==> config.mk <==
export PLATFORM = asap7
export DESIGN_NAME = regfile_tagged
export DESIGN_NICKNAME = d
export VERILOG_FILES = /design/src/rtl/cpu_pkg.sv /design/src/rtl/regfile_rd_port.sv /design/src/rtl/regfile_tagged.sv
export SDC_FILE = /design/constraint.sdc
export NUM_CORES = 1
export LEC_CHECK = 0
export BUFFER_PORTS_ARGS = -buffer_cell BUFx2_ASAP7_75t_R
export CAP_MARGIN = 20
export CORE_ASPECT_RATIO = 0.75
export CORE_UTILIZATION = 45
export CORNER = WC
export DETAILED_ROUTE_END_ITERATION = 10
export GPL_TIMING_DRIVEN = 0
export HOLD_SLACK_MARGIN = 12.0
export PLACE_DENSITY = 0.63
export SYNTH_ARGS = -nofsm -noshare
export SYNTH_HDL_FRONTEND = slang
export SYNTH_SLANG_ARGS = --single-unit
==> constraint.sdc <==
# times in ps, capacitances in fF
create_clock -name clk -period 1245 [get_ports clk]
set_clock_uncertainty 5 [all_clocks]
set_input_delay 186.75 -clock clk [delete_from_list [all_inputs] [get_ports clk]]
set_output_delay 186.75 -clock clk [all_outputs]
set_load 1 [all_outputs]
==> src/rtl/cpu_pkg.sv <==
`default_nettype none
// +----------------------------------------------------------------------+
// | cpu_pkg                                                              |
// | Shared widths, special register indices and status record type.    |
// | Revision: 1.0                                                        |
// +----------------------------------------------------------------------+
package cpu_pkg;

  localparam int DATA_W   = 32;
  localparam int TAG_W    = 4;
  localparam int NUM_REGS = 16;
  localparam int AW       = $clog2(NUM_REGS);

  localparam int SP_REG   = 13;
  localparam int SP_INIT  = 28;
  localparam int LINK_REG = 14;
  localparam int LINK_OFS = 8;
  localparam int PC_INIT  = 8;

  // Tag field is sized by the package TAG_W; the top keeps the same width.
  typedef struct packed {
    logic             busy;
    logic [TAG_W-1:0] tag;
  } reg_status_t;

endpackage
`default_nettype wire

==> src/rtl/regfile_rd_port.sv <==
`default_nettype none
// +----------------------------------------------------------------------+
// | regfile_rd_port                                                      |
// | One combinational read port: address mux, zero register, CDB bypass.|
// | Revision: 1.0                                                        |
// +----------------------------------------------------------------------+
module regfile_rd_port
  import cpu_pkg::*;
#(
  parameter int NUM_REGS = cpu_pkg::NUM_REGS,
  parameter int DATA_W   = cpu_pkg::DATA_W,
  parameter int TAG_W    = cpu_pkg::TAG_W,
  parameter int ZERO_REG = 0,
  localparam int AW      = $clog2(NUM_REGS)
) (
  input  logic [AW-1:0]     rd_addr,
  input  logic [DATA_W-1:0] regs [NUM_REGS],
  input  reg_status_t       stat [NUM_REGS],
  input  logic              cdb_valid,
  input  logic [TAG_W-1:0]  cdb_tag,
  input  logic [DATA_W-1:0] cdb_data,
  output logic [DATA_W-1:0] rd_data,
  output logic              rd_busy,
  output logic [TAG_W-1:0]  rd_tag
);

  reg_status_t       w_stat;
  logic [DATA_W-1:0] w_val;

  always_comb begin
    w_stat = stat[rd_addr];
    w_val  = regs[rd_addr];
    if (ZERO_REG != 0 && rd_addr == '0) begin
      w_stat = '0;
      w_val  = '0;
    end
    rd_data = w_val;
    rd_busy = w_stat.busy;
    rd_tag  = w_stat.tag;
    // A result broadcast this cycle satisfies the pending read immediately.
    if (w_stat.busy && cdb_valid && cdb_tag == w_stat.tag) begin
      rd_data = cdb_data;
      rd_busy = 1'b0;
    end
  end

endmodule
`default_nettype wire

==> src/rtl/regfile_tagged.sv <==
`default_nettype none
// +----------------------------------------------------------------------+
// | regfile_tagged                                                       |
// | Register file with busy/tag status, CDB writeback, rename and PC.    |
// | Revision: 1.0                                                        |
// +----------------------------------------------------------------------+
module regfile_tagged
  import cpu_pkg::*;
#(
  parameter int NUM_REGS = cpu_pkg::NUM_REGS,
  parameter int DATA_W   = cpu_pkg::DATA_W,
  parameter int TAG_W    = cpu_pkg::TAG_W,
  parameter int NRD      = 2,
  parameter int ZERO_REG = 0,
  parameter int SP_REG   = cpu_pkg::SP_REG,
  parameter int SP_INIT  = cpu_pkg::SP_INIT,
  parameter int LINK_REG = cpu_pkg::LINK_REG,
  parameter int LINK_OFS = cpu_pkg::LINK_OFS,
  parameter int PC_INIT  = cpu_pkg::PC_INIT,
  localparam int AW      = $clog2(NUM_REGS)
) (
  input  logic                  clk,
  input  logic                  Reset,
  input  logic [NRD*AW-1:0]     rd_addr,
  output logic [NRD*DATA_W-1:0] rd_data,
  output logic [NRD-1:0]        rd_busy,
  output logic [NRD*TAG_W-1:0]  rd_tag,
  input  logic                  disp_valid,
  input  logic [AW-1:0]         disp_rd,
  input  logic [TAG_W-1:0]      disp_tag,
  input  logic                  cdb_valid,
  input  logic [TAG_W-1:0]      cdb_tag,
  input  logic [DATA_W-1:0]     cdb_data,
  input  logic                  flush,
  input  logic                  pc_we,
  input  logic [DATA_W-1:0]     pc_next,
  input  logic                  link_we,
  output logic [DATA_W-1:0]     pc_out
);

  logic [DATA_W-1:0] r_regs [NUM_REGS];
  reg_status_t       r_stat [NUM_REGS];
  logic [DATA_W-1:0] r_pc;

  assign pc_out = r_pc;

  // Later assignments in the loop body override earlier ones:
  // CDB < dispatch < flush (busy only) < link.
  always_ff @(posedge clk or negedge Reset) begin
    if (!Reset) begin
      for (int i = 0; i < NUM_REGS; i++) begin
        r_regs[i] <= (i == SP_REG) ? DATA_W'(SP_INIT) : '0;
        r_stat[i] <= '0;
      end
      r_pc <= DATA_W'(PC_INIT);
    end else begin
      if (pc_we) begin
        r_pc <= pc_next;
      end
      for (int i = 0; i < NUM_REGS; i++) begin
        if (ZERO_REG == 0 || i != 0) begin
          if (cdb_valid && r_stat[i].busy && r_stat[i].tag == cdb_tag) begin
            r_regs[i]      <= cdb_data;
            r_stat[i].busy <= 1'b0;
          end
          if (disp_valid && !flush && disp_rd == AW'(i)) begin
            r_stat[i].busy <= 1'b1;
            r_stat[i].tag  <= disp_tag;
          end
          if (flush) begin
            r_stat[i].busy <= 1'b0;
          end
          if (link_we && i == LINK_REG) begin
            r_regs[i]      <= r_pc + DATA_W'(LINK_OFS);
            r_stat[i].busy <= 1'b0;
          end
        end
      end
    end
  end

  for (genvar p = 0; p < NRD; p++) begin : g_rd_port
    regfile_rd_port #(
      .NUM_REGS (NUM_REGS),
      .DATA_W   (DATA_W),
      .TAG_W    (TAG_W),
      .ZERO_REG (ZERO_REG)
    ) u_rd_port (
      .rd_addr   (rd_addr[p*AW +: AW]),
      .regs      (r_regs),
      .stat      (r_stat),
      .cdb_valid (cdb_valid),
      .cdb_tag   (cdb_tag),
      .cdb_data  (cdb_data),
      .rd_data   (rd_data[p*DATA_W +: DATA_W]),
      .rd_busy   (rd_busy[p]),
      .rd_tag    (rd_tag[p*TAG_W +: TAG_W])
    );
  end

endmodule
`default_nettype wire

; ---- Yosys cells after proc, flatten, opt, wreduce, memory -nomap -nowiden
; Index checks and enable logic that the tools add are counted.
[classes]
n_eq_ne = 33
order_cmp = 2
bitwise_logic = 2
addsub = 1
n_reduce_logical = 72
muxes = 67
[op_table]
columns = cell, n
row1 = 32-bit binary-select mux with 4-bit select, 2
row2 = 32-bit two-way mux, 8
row3 = 5-bit two-way mux, 20
row4 = 4-bit == test, 18
row5 = 1-bit logical AND, 53
row6 = 3-bit nonzero test, 15
row7 = 5-bit binary-select mux with 4-bit select, 2
row8 = 1-bit two-way mux, 35
row9 = "32-bit by 4-bit adder with 32-bit output, second input constant", 1
row10 = "4-bit == test, second input constant", 8
row11 = "4-bit by 3-bit == test with 1-bit output, second input constant", 4
row12 = "5-bit greater-or-equal comparator, second input constant", 2
row13 = 4-bit NOT with 5-bit output, 2
row14 = "4-bit by 2-bit == test with 1-bit output, second input constant", 2
row15 = "4-bit by 1-bit == test with 1-bit output, second input constant", 1
row16 = 4-bit zero test, 1
row17 = 4-bit nonzero test, 1
row18 = 2-bit nonzero test, 1
row19 = 1-bit zero test, 1
[totals]
output_inout_bits = 106
reg_bits = 624
elab_cells = 226

; ---- Logic depth before layout (Yosys ltp)
; Gate-level depths: netlist (run 1).
[depth]
ltp_word = 7
depth_mapped = 11

; ---- Hierarchy
; Synthesis (run 1) repeated with hierarchy kept, for this count alone.
[unflattened]
cells_unflattened = 5416
hier_area_um2 = 649.554
[modules_own_cells]
columns = mod, seq_area_each_um2, n_inst, cells_per_inst, area_each_um2
row1 = regfile_tagged, 236.546, 1, 2934, 417.411
row2 = regfile_rd_port, 0.000, 2, 1241, 116.071

; ---- Worst setup path after synthesis (run 1)
; OpenSTA, ideal clock, no wires.
[synth_timing]
path_type = in2out
start = input rd_addr[0]
end = output rd_busy[0]
arrival_time_ps = 645.9
n_path_buf = 4
setup_slack_ps = 407.3
cell_stages = 11
path_cell_list = BUFx6f -> BUFx12f -> AND2x2 -> AO211x2 -> AO33x2 -> OR3x1 -> AO22x1 -> OR4x2 -> BUFx6f -> OA21x2 -> BUFx2
[synth_between]
elab_chain_len = 7
[synth_lines]
columns = element, line_no
row1 = "start, declared", regfile_tagged.sv:24  ; input logic [NRD*AW-1:0] rd_addr,
row2 = 4-bit NOT with 5-bit output (not written as such) (*), regfile_rd_port.sv:31  ; w_stat = stat[rd_addr];
row3 = 5-bit binary-select mux with 4-bit select (*), regfile_rd_port.sv:31
row4 = 5-bit two-way mux (not written as such) (*) (2 in a row), regfile_rd_port.sv:31
row5 = 4-bit == test or 1-bit logical AND (tied branches), regfile_rd_port.sv:41  ; if (w_stat.busy && cdb_valid && cdb_tag == w_stat.tag) begin
row6 = 1-bit logical AND, regfile_rd_port.sv:41
row7 = 1-bit two-way mux (*), regfile_rd_port.sv:41
row8 = "end, declared", regfile_tagged.sv:26  ; output logic [NRD-1:0] rd_busy,
; Mark *: on every way between the ends. The rest lies on a longest branch, timed or not. The select of a mux whose other input is x is not followed.

; ---- Worst setup path in the final report (run 1)
[layout_timing]
start = input rd_addr[0]
end = output rd_data[11]
[layout_between]
elab_chain_len = 7
[layout_lines]
columns = element, line_no
row1 = 4-bit NOT with 5-bit output (not written as such) (*), "regfile_rd_port.sv:31, regfile_rd_port.sv:32"
row2 = 5-bit binary-select mux with 4-bit select, regfile_rd_port.sv:31
row3 = 5-bit two-way mux (not written as such) (2 in a row), regfile_rd_port.sv:31
row4 = 4-bit == test or 1-bit logical AND (tied branches), regfile_rd_port.sv:41
row5 = 1-bit logical AND, regfile_rd_port.sv:41
row6 = 32-bit two-way mux (*), regfile_rd_port.sv:41
row7 = "end, declared", regfile_tagged.sv:25  ; output logic [NRD*DATA_W-1:0] rd_data,
; Marks and branches as above.

==> results.ini, run 1 <==
[cts]
cts_max_path_buffers=3
cts_resized=0
cts_sinks=624
cts_buffers=38
clkSlewWorstSetupHoldPaths_ps=27
clkLatencyLatePin_ps=151
postCtsSetupBuffers=0
h-tree-depth=2
holdBufCountCts=0
root_buffer=BUFx8
cts_tree=done

[synthesis]
netlist_area_sq_um=609.4
yosysUniqueCellTypes=37
ys_ff_latch=624
synth_compound_gate_area_share_pct=29.97
synthAdderAreaFrac_pct=0
synth_xor_area_share_pct=2.029
netlist_instances=4680
synthSimpleGateAreaFrac_pct=22.62
ys_warn_count=1
synth.yosys.seq_area_share_pct=38.81
synth_comb_area_leader=compound AO/OA/AOI/OAI gates
syn_area_per_cell_sq_um=0.1302

[grt]
overflow=0
use_m3_pct=31.01
grt_util_m4_pct=8.578
grt_usage_pct=17.25
grt_max_degree=68
grt_pass1_wl_microns=30570
m2_usage_pct=41.51
top_usage_layer=M2
grt_pass1_vias=43100

[cells_and_area]
nFillCells=7415
multi_input_comb_area_sq_um=332.9
final_cells=5844
regArea_sq_um=236.5
stdcell_area_sq_um=677.8
mostFrequentLayoutCell=AO21x1
final_layout_size_suffix_gt1_share_pct=34.71
diodes=0
areaGrowthSynthToFinish_pct=11.22
final_cell_mix=1,297 x AO21x1, 630 x BUFx2, 624 x DFFASRHQNx1, 624 x TIEHIx1, 549 x NOR2x1
fin_nets=5616

[floorplanning]
core.rowCount=117
initial_utilization_pct=45.45
core-area_sq_mm=0.001341
fp.dieArea_sq_mm=0.001507
die_h_microns=33.87
io_pins=197
die_w_microns=44.49

[power_and_ir_drop]
swShare_pct=31.90
powerDensity_mw_per_mm2=1916
p_comb_share_pct=28.9
p_sw_uw=414.2
vdd_drop_max_mv=1.111
power_mw=1.299
leakage_nw=7545
pwr-share-seq_pct=42.7
clockPowerShare_pct=28.4
p_int_uw=876.9

[flow_run]
maxCapViolCount=0

[place]
gp_congestion=0.6541
dp.cells=5778
hpwl_microns=17090
place_area_sq_um=662.3
io_buffers=172
post-place-ws_ps=233.7

[sta]
setup_violations=0
period_minus_slack_ps=1036
grt_setup_unrepaired=false
fin_ws_ps=209.1
relSlewSlack_pct=37.41
fmax_mhz=965.3
report.final.slew_viol_count=0
tightest_slew_ps=200.3
period_share_pct=83.21
final_hold_viol_count=0
setup_tns_ps=0

[critical_path]
crit_type=in2out
ff2ff_setup_slack_ps=552
endpoint_kind=output pin
cp.required_ps=1053
timing.rr.start=pc_out[4]
reg2reg_to=r_regs[63]
rr_worst_depth=7
cp-start-kind=primary input
worstPathArrival_ps=844
cp-startpoint=rd_addr[0]
cp_max_fo=10

[detailed_routing]
final_antenna_net_count=0
avgViaCountPerCell=9.099
vias=53180
drtPass1Iterations=5
wl_per_cell_microns=3.880
drt_iter0_markers=1516
wirelength_microns=22670
remaining_drc_errors=0

[outcome]
status=finished, final reports clean

[min_path]
min_path_type=in2async

-- worst max-delay path, stage by stage --
cell and delay (ps):
BUFx2 29, BUFx6f 36, BUFx2 56, AND2x2 43
AO21x1 37, AOI22x1 50, AND3x1 52, OR4x1 97
BUFx2 82, AND5x1 87, AO21x2 40, BUFx2 27
-- synth_stat cells, drive strengths merged --
cell type | instances | area (sq um)
AND2 | 452 | 39.83
AND3 | 45 | 3.937
AND4 | 20 | 2.041
AND5 | 64 | 7.465
AO21 | 1355 | 119.4
AO211 | 32 | 7.465
AO22 | 2 | 0.2624
AO222 | 1 | 0.1750
AO32 | 2 | 0.2333
AO33 | 8 | 1.166
AOI21 | 25 | 2.916
AOI22 | 4 | 0.5832
BUF | 470 | 35.75
DFFASRHQN | 624 | 236.5
INV | 96 | 4.228
NAND2 | 185 | 16.18
NAND3 | 8 | 1.283
NOR2 | 549 | 48.03
OA21 | 100 | 10.21
OA211 | 330 | 38.49
OAI21 | 14 | 1.633
OAI22 | 1 | 0.1458
OR2 | 148 | 12.95
OR3 | 53 | 4.636
OR4 | 11 | 1.152
OR5 | 3 | 0.3499
TIEHI | 1 | 0.04374
XNOR2 | 28 | 4.505
XOR2 | 49 | 7.859
-- routing by layer --
metal	share of wire (%)	routed length, microns
M7	0.088	20
M2	34	7797
M4	19	4198
M5	4.1	921
M3	43	9673
M6	0.27	62
-- worst max-delay path by stage --
stage / end
final: rd_data[11]
after global routing: rd_data[43]
after CTS: rd_data[11]
after detailed placement: rd_data[11]
after global placement: r_regs[68]
after floorplan: rd_busy[0]
-- registers in the layout, indices dropped and copies added (netlist names) --
signal  count
pc_out     32
r_stat     80
r_regs    512
-- power groups by stage --
stage | Sequential [mW] | Clock [mW] | Combinational, mW
finish | 0.554 | 0.369 | 0.376
global route | 0.557 | 0.383 | 0.387
CTS | 0.552 | 0.367 | 0.369
detailed placement | 0.560 | 0 | 0.368
global placement | 0.579 | 0 | 0.361
floorplan | 0.547 | 0 | 0.292
-- cells by family after synthesis --
kind of cell,after synthesis
AOI/OAI and AO/OA,1874
and+or+nand+nor,1538
DFF,624
buffers and inverters,566
xor gates and xnor gates,77
other,1
-- metrics by stage --
stage,hold WS [ps],utilization (%)
after floorplan,84.10,-
after global placement,92.13,49.06
after detailed placement,92.10,49.39
after CTS,25.86,50.55
after global routing,24.60,50.55
final,31.46,50.55
-- cell type report --
| cell class | instances | share of cell area [%] |
|---|---|---|
| multi-input cells | 3489 | 49.11 |
| repair buffers | 182 | 2.510 |
| plain buffers | 470 | 5.274 |
| well taps | 293 | 1.261 |
| inverters | 96 | 0.6238 |
| tie cells | 624 | 4.027 |
| flip-flops and latches | 624 | 34.90 |
| clock buffers | 53 | 2.084 |
| clock inverters | 13 | 0.2087 |
Power figures use the tool's default switching activity.
==> inputs of run 2 (changes only) <==
- PLACE_DENSITY: 0.63 -> 0.66
- clock period: 1245 -> 925 ps (I/O delays scaled with it)
==> results.ini, run 2 (synthesized netlist as in run 1, its figures left out) <==
[outcome]
status=finished, final reports clean

[floorplanning]
core.rowCount=117
fp.dieArea_sq_mm=0.001507
die_h_microns=33.87
die_w_microns=44.49
initial_utilization_pct=45.45
core-area_sq_mm=0.001341
io_pins=197

[sta]
grt_setup_unrepaired=false
relSlewSlack_pct=44.60
fin_hold_ws_ps=20.46
period_minus_slack_ps=914.9
final_hold_viol_count=0
fmax_mhz=1093
report.final.slew_viol_count=0
setup_violations=0
setup_tns_ps=0
tightest_slew_ps=177.3
period_share_pct=98.91

[cells_and_area]
largest_register_ffs=512
stdcell_area_sq_um=681.9
final_layout_size_suffix_gt1_share_pct=35.53
diodes=0
final_cells=5908
nFillCells=7168
regMostFlops=r_regs
final_cell_mix=1,297 x AO21x1, 692 x BUFx2, 624 x DFFASRHQNx1, 624 x TIEHIx1, 549 x NOR2x1
mostFrequentLayoutCell=AO21x1
fin_nets=5682
areaGrowthSynthToFinish_pct=11.89

[critical_path]
ff2ff_setup_slack_ps=251
cp.required_ps=781
rr_worst_depth=7
reg2reg_to=r_regs[63]
crit_type=reg2out
timing.rr.start=pc_out[4]
worstPathArrival_ps=771
cp_max_fo=10
cp-start-kind=register
endpoint_kind=output pin

[place]
hpwl_microns=16790
io_buffers=172
dp.cells=5778
gp_congestion=0.6635
place_area_sq_um=662.3

[detailed_routing]
drt_iter0_markers=1504
final_antenna_net_count=0
remaining_drc_errors=0
vias=53300
avgViaCountPerCell=9.022
wl_per_cell_microns=3.779
drtPass1Iterations=5
wirelength_microns=22330

[min_path]
min-delay-start=pc_next[9]
holdPathEnd=pc_out[9]
whs_path_depth=2
min_path_type=in2reg

[cts]
cts_buffers=37
h-tree-depth=2
root_buffer=BUFx8
clkSlewWorstSetupHoldPaths_ps=26
cts_tree=done
cts_max_path_buffers=3
cts_sinks=624
clkLatencyLatePin_ps=149

[grt]
grt_usage_pct=17.00
grt_max_degree=68
grt_pass1_vias=43370
overflow=0
grt_pass1_wl_microns=30270

[flow_run]
maxCapViolCount=0

[power_and_ir_drop]
leakage_nw=7616
powerDensity_mw_per_mm2=2540
vdd_drop_max_mv=1.779

## run 2: changes by cell type in the layout (fill, tap and decap cells not counted), sizes merged
| cell | previous run | this run |
|---|---|---|
| CKINVDC | 1 | 0 |
| BUF | 705 | 773 |
| INV | 108 | 105 |
## run 2: stage by stage
stage	worst slack [ps]	utilization [%]	power, mW
3_5_place_dp	12.87	49.39	1.247
4_1_cts	0.9453	50.65	1.712
6_report	10.07	50.86	1.732
3_3_place_gp	-1839	49.06	1.263
2_1_floorplan	183.3	-	1.128
5_1_grt	0.9990	50.86	1.767
## run 2: how the worst max path moves through the flow
stage          startpoint          end  slack (ps)  cells past startpoint
2_1_floorplan  rd_addr[0]   rd_busy[0]         183                     11
3_3_place_gp        Reset   r_regs[66]       -1839                      1
3_5_place_dp   rd_addr[0]  rd_data[11]          13                     12
4_1_cts         r_stat[2]   rd_busy[1]         0.9                     10
5_1_grt        r_stat[23]  rd_data[11]           1                      9
6_report       r_stat[23]  rd_data[11]          10                      9
## run 2: critical path: stages, from the launching register on
cell,delay [ps]
DFFASRHQNx1,123
NAND2x1,24
OA211x2,59
OR3x1,68
AND3x1,36
OR4x2,102
BUFx2,63
AND5x1,60
AO21x2,46
BUFx2,31
## run 2: layout make-up
class	instances	area [sq um]	share of cell area, %
well taps	293	8.544	1.253
multi-input cells	3489	332.9	48.83
clock inverters	9	0.7144	0.1048
plain buffers	470	35.76	5.245
inverters	96	4.228	0.6201
flip-flops and latches	624	236.5	34.69
repair buffers	249	22.31	3.271
tie cells	624	27.29	4.003
clock buffers	54	13.54	1.986
## run 2: repair_timing
item | in CTS | in global routing
gates resized for setup | 4 | 1
hold buffers | 13 | 16
setup buffers | 19 | 19
pin swaps | 4 | 3
hold endpoints to repair | 35 | 18
setup endpoints to repair | 53 | 4
## run 2: report_power, final
group / leakage [nW] / internal, mW / switching, mW
Combinational: 5520 / 0.272 / 0.239
Clock: 298 / 0.241 / 0.231
Sequential: 1800 / 0.659 / 0.0816
Total: 7620 / 1.17 / 0.552
## run 2: per-layer routing
metal | wire length, microns | GRT usage (%) | up-vias
M1 | - | - | 17340
M2 | 7385 | 40.54 | 29350
M3 | 9665 | 30.93 | 5908
M4 | 4355 | 8.631 | 653
M5 | 849 | 4.064 | 50
M6 | 52 | 0.1251 | 2
M7 | 17 | 0.1142 | -
==> inputs of run 3 (changes only) <==
- CORE_UTILIZATION: 45 -> 57
- PLACE_DENSITY: 0.66 -> 0.8
==> results.ini, run 3 (synthesized netlist as in run 1, its figures left out) <==
[cts]
cts_sinks=624
cts_buffers=35
clkSlewWorstSetupHoldPaths_ps=30
cts_tree=done
clkLatencyLatePin_ps=142
root_buffer=BUFx8
cts_max_path_buffers=3
h-tree-depth=2

[cells_and_area]
largest_register_ffs=512
mostFrequentLayoutCell=AO21x1
areaGrowthSynthToFinish_pct=11.48
regMostFlops=r_regs
final_cells=5845
diodes=0
nFillCells=5771
final_cell_mix=1,297 x AO21x1, 658 x BUFx2, 624 x DFFASRHQNx1, 624 x TIEHIx1, 549 x NOR2x1
final_layout_size_suffix_gt1_share_pct=35.17
fin_nets=5650

[sta]
setup_violations=0
grt_setup_unrepaired=false
relSlewSlack_pct=47.00
final_hold_viol_count=0
setup_tns_ps=0
period_minus_slack_ps=913.9
fin_hold_ws_ps=16.69
period_share_pct=98.80
report.final.slew_viol_count=0
tightest_slew_ps=169.6
fmax_mhz=1094

[detailed_routing]
vias=53440
wl_per_cell_microns=3.593
drt_iter0_markers=1808
final_antenna_net_count=0
remaining_drc_errors=0
drtPass1Iterations=4
avgViaCountPerCell=9.143
wirelength_microns=21000

[grt]
grt_pass1_vias=44190
grt_usage_pct=20.07
grt_max_degree=76
grt_pass1_wl_microns=28950
overflow=0

[floorplanning]
core-area_sq_mm=0.001058
die_h_microns=30.32
fp.dieArea_sq_mm=0.001205
io_pins=197
initial_utilization_pct=57.58
core.rowCount=104
die_w_microns=39.76

[power_and_ir_drop]
power_mw=1.733
powerDensity_mw_per_mm2=2550
leakage_nw=7591
vdd_drop_max_mv=1.824

[place]
gp_congestion=0.6756
dp.cells=5746
io_buffers=172
hpwl_microns=15760

[min_path]
min_path_type=in2reg

[outcome]
status=finished, final reports clean

[critical_path]
cp_cell_sequence=NAND2x1, OA211x2, OR3x1, AND3x1, OR4x2, BUFx2, AND5x1, AO21x2, BUFx2
worstPathArrival_ps=770
cp_max_fo=10
cp.required_ps=781
slowest_delay_ps=127
endpoint_kind=output pin
crit_buf_inv=2
cp-start-kind=register
crit_type=reg2out
worst_path_most_repeated_cell=BUFx2
crit_slowest_cell=DFFASRHQNx1
cp_top_family=simple AND/OR/NAND/NOR gates

[flow_run]
maxCapViolCount=0

## run 3: cell types whose count changed in the layout (fill, tap and decap cells not counted), sizes merged
cell     previous run  this run
INV               105       108
BUF               773       737
CKINVDC             0         2
## run 3: path summary, 6_finish.rpt
check / slack (ps) / start / depth (start not counted) / end
setup / recovery: 11 / r_stat[33] / 9 / rd_data[11]
hold / removal: 17 / pc_next[28] / 2 / pc_out[28]
setup reg to reg: 236 / pc_out[4] / 7 / r_regs[63]
hold reg to reg: 92 / r_stat[59] / 2 / r_stat[59]
max in group asynchronous: 537 / Reset / 6 / r_regs[395]
min in group asynchronous: 17 / Reset / 2 / r_stat[20]
## run 3: metal layers
metal | part of all wire, % | global-route usage [%] | wire [microns] | vias up
M7 | 0 | 0 | 0 | -
M6 | 0.35 | 0.02579 | 74 | 0
M5 | 3.8 | 4.320 | 796 | 76
M4 | 24 | 11.30 | 4952 | 796
M3 | 44 | 37.33 | 9319 | 7064
M2 | 28 | 46.58 | 5856 | 28230
M1 | - | - | - | 17270
## run 3: layout make-up
class                           count  area, sq um  area share, %
Buffer                            470        35.75          5.262
Clock inverter                     14        1.764         0.2597
Sequential cell                   624        236.5          34.82
Tap cell                          261        7.611          1.120
Timing Repair Buffer              219        20.03          2.949
Tie cell                          624        27.29          4.017
Inverter                           96        4.228         0.6223
Multi-Input combinational cell   3489        332.9          49.00
Clock buffer                       48        13.24          1.949
## run 3: stage by stage
stage / util, % / worst slack (ps) / area [sq um]
finish: 64.19 / 11.07 / 679.4
global route: 64.19 / 3.418 / 679.4
CTS: 64.03 / 0.2051 / 677.7
detailed placement: 62.48 / 27.03 / 661.3
global placement: 62.06 / -1693 / 656.8
floorplan: - / 183.3 / 636.7
## run 3: power breakdown
part	internal (mW)	total, mW	leakage, nW	switching, mW
Clock	0.243	0.475	307	0.232
Sequential	0.659	0.745	1800	0.0849
Combinational	0.270	0.512	5480	0.236
Total	1.17	1.73	7590	0.554
## run 3: what timing repair did
action | CTS | global route
endpoints found under the hold margin | 33 | 1
hold buffers | 1 | 1
endpoints found under the setup margin | 4 | 5
gates resized for setup | 0 | 4
pin swaps | 2 | 2
cloned | 0 | 0
setup buffers | 16 | 19
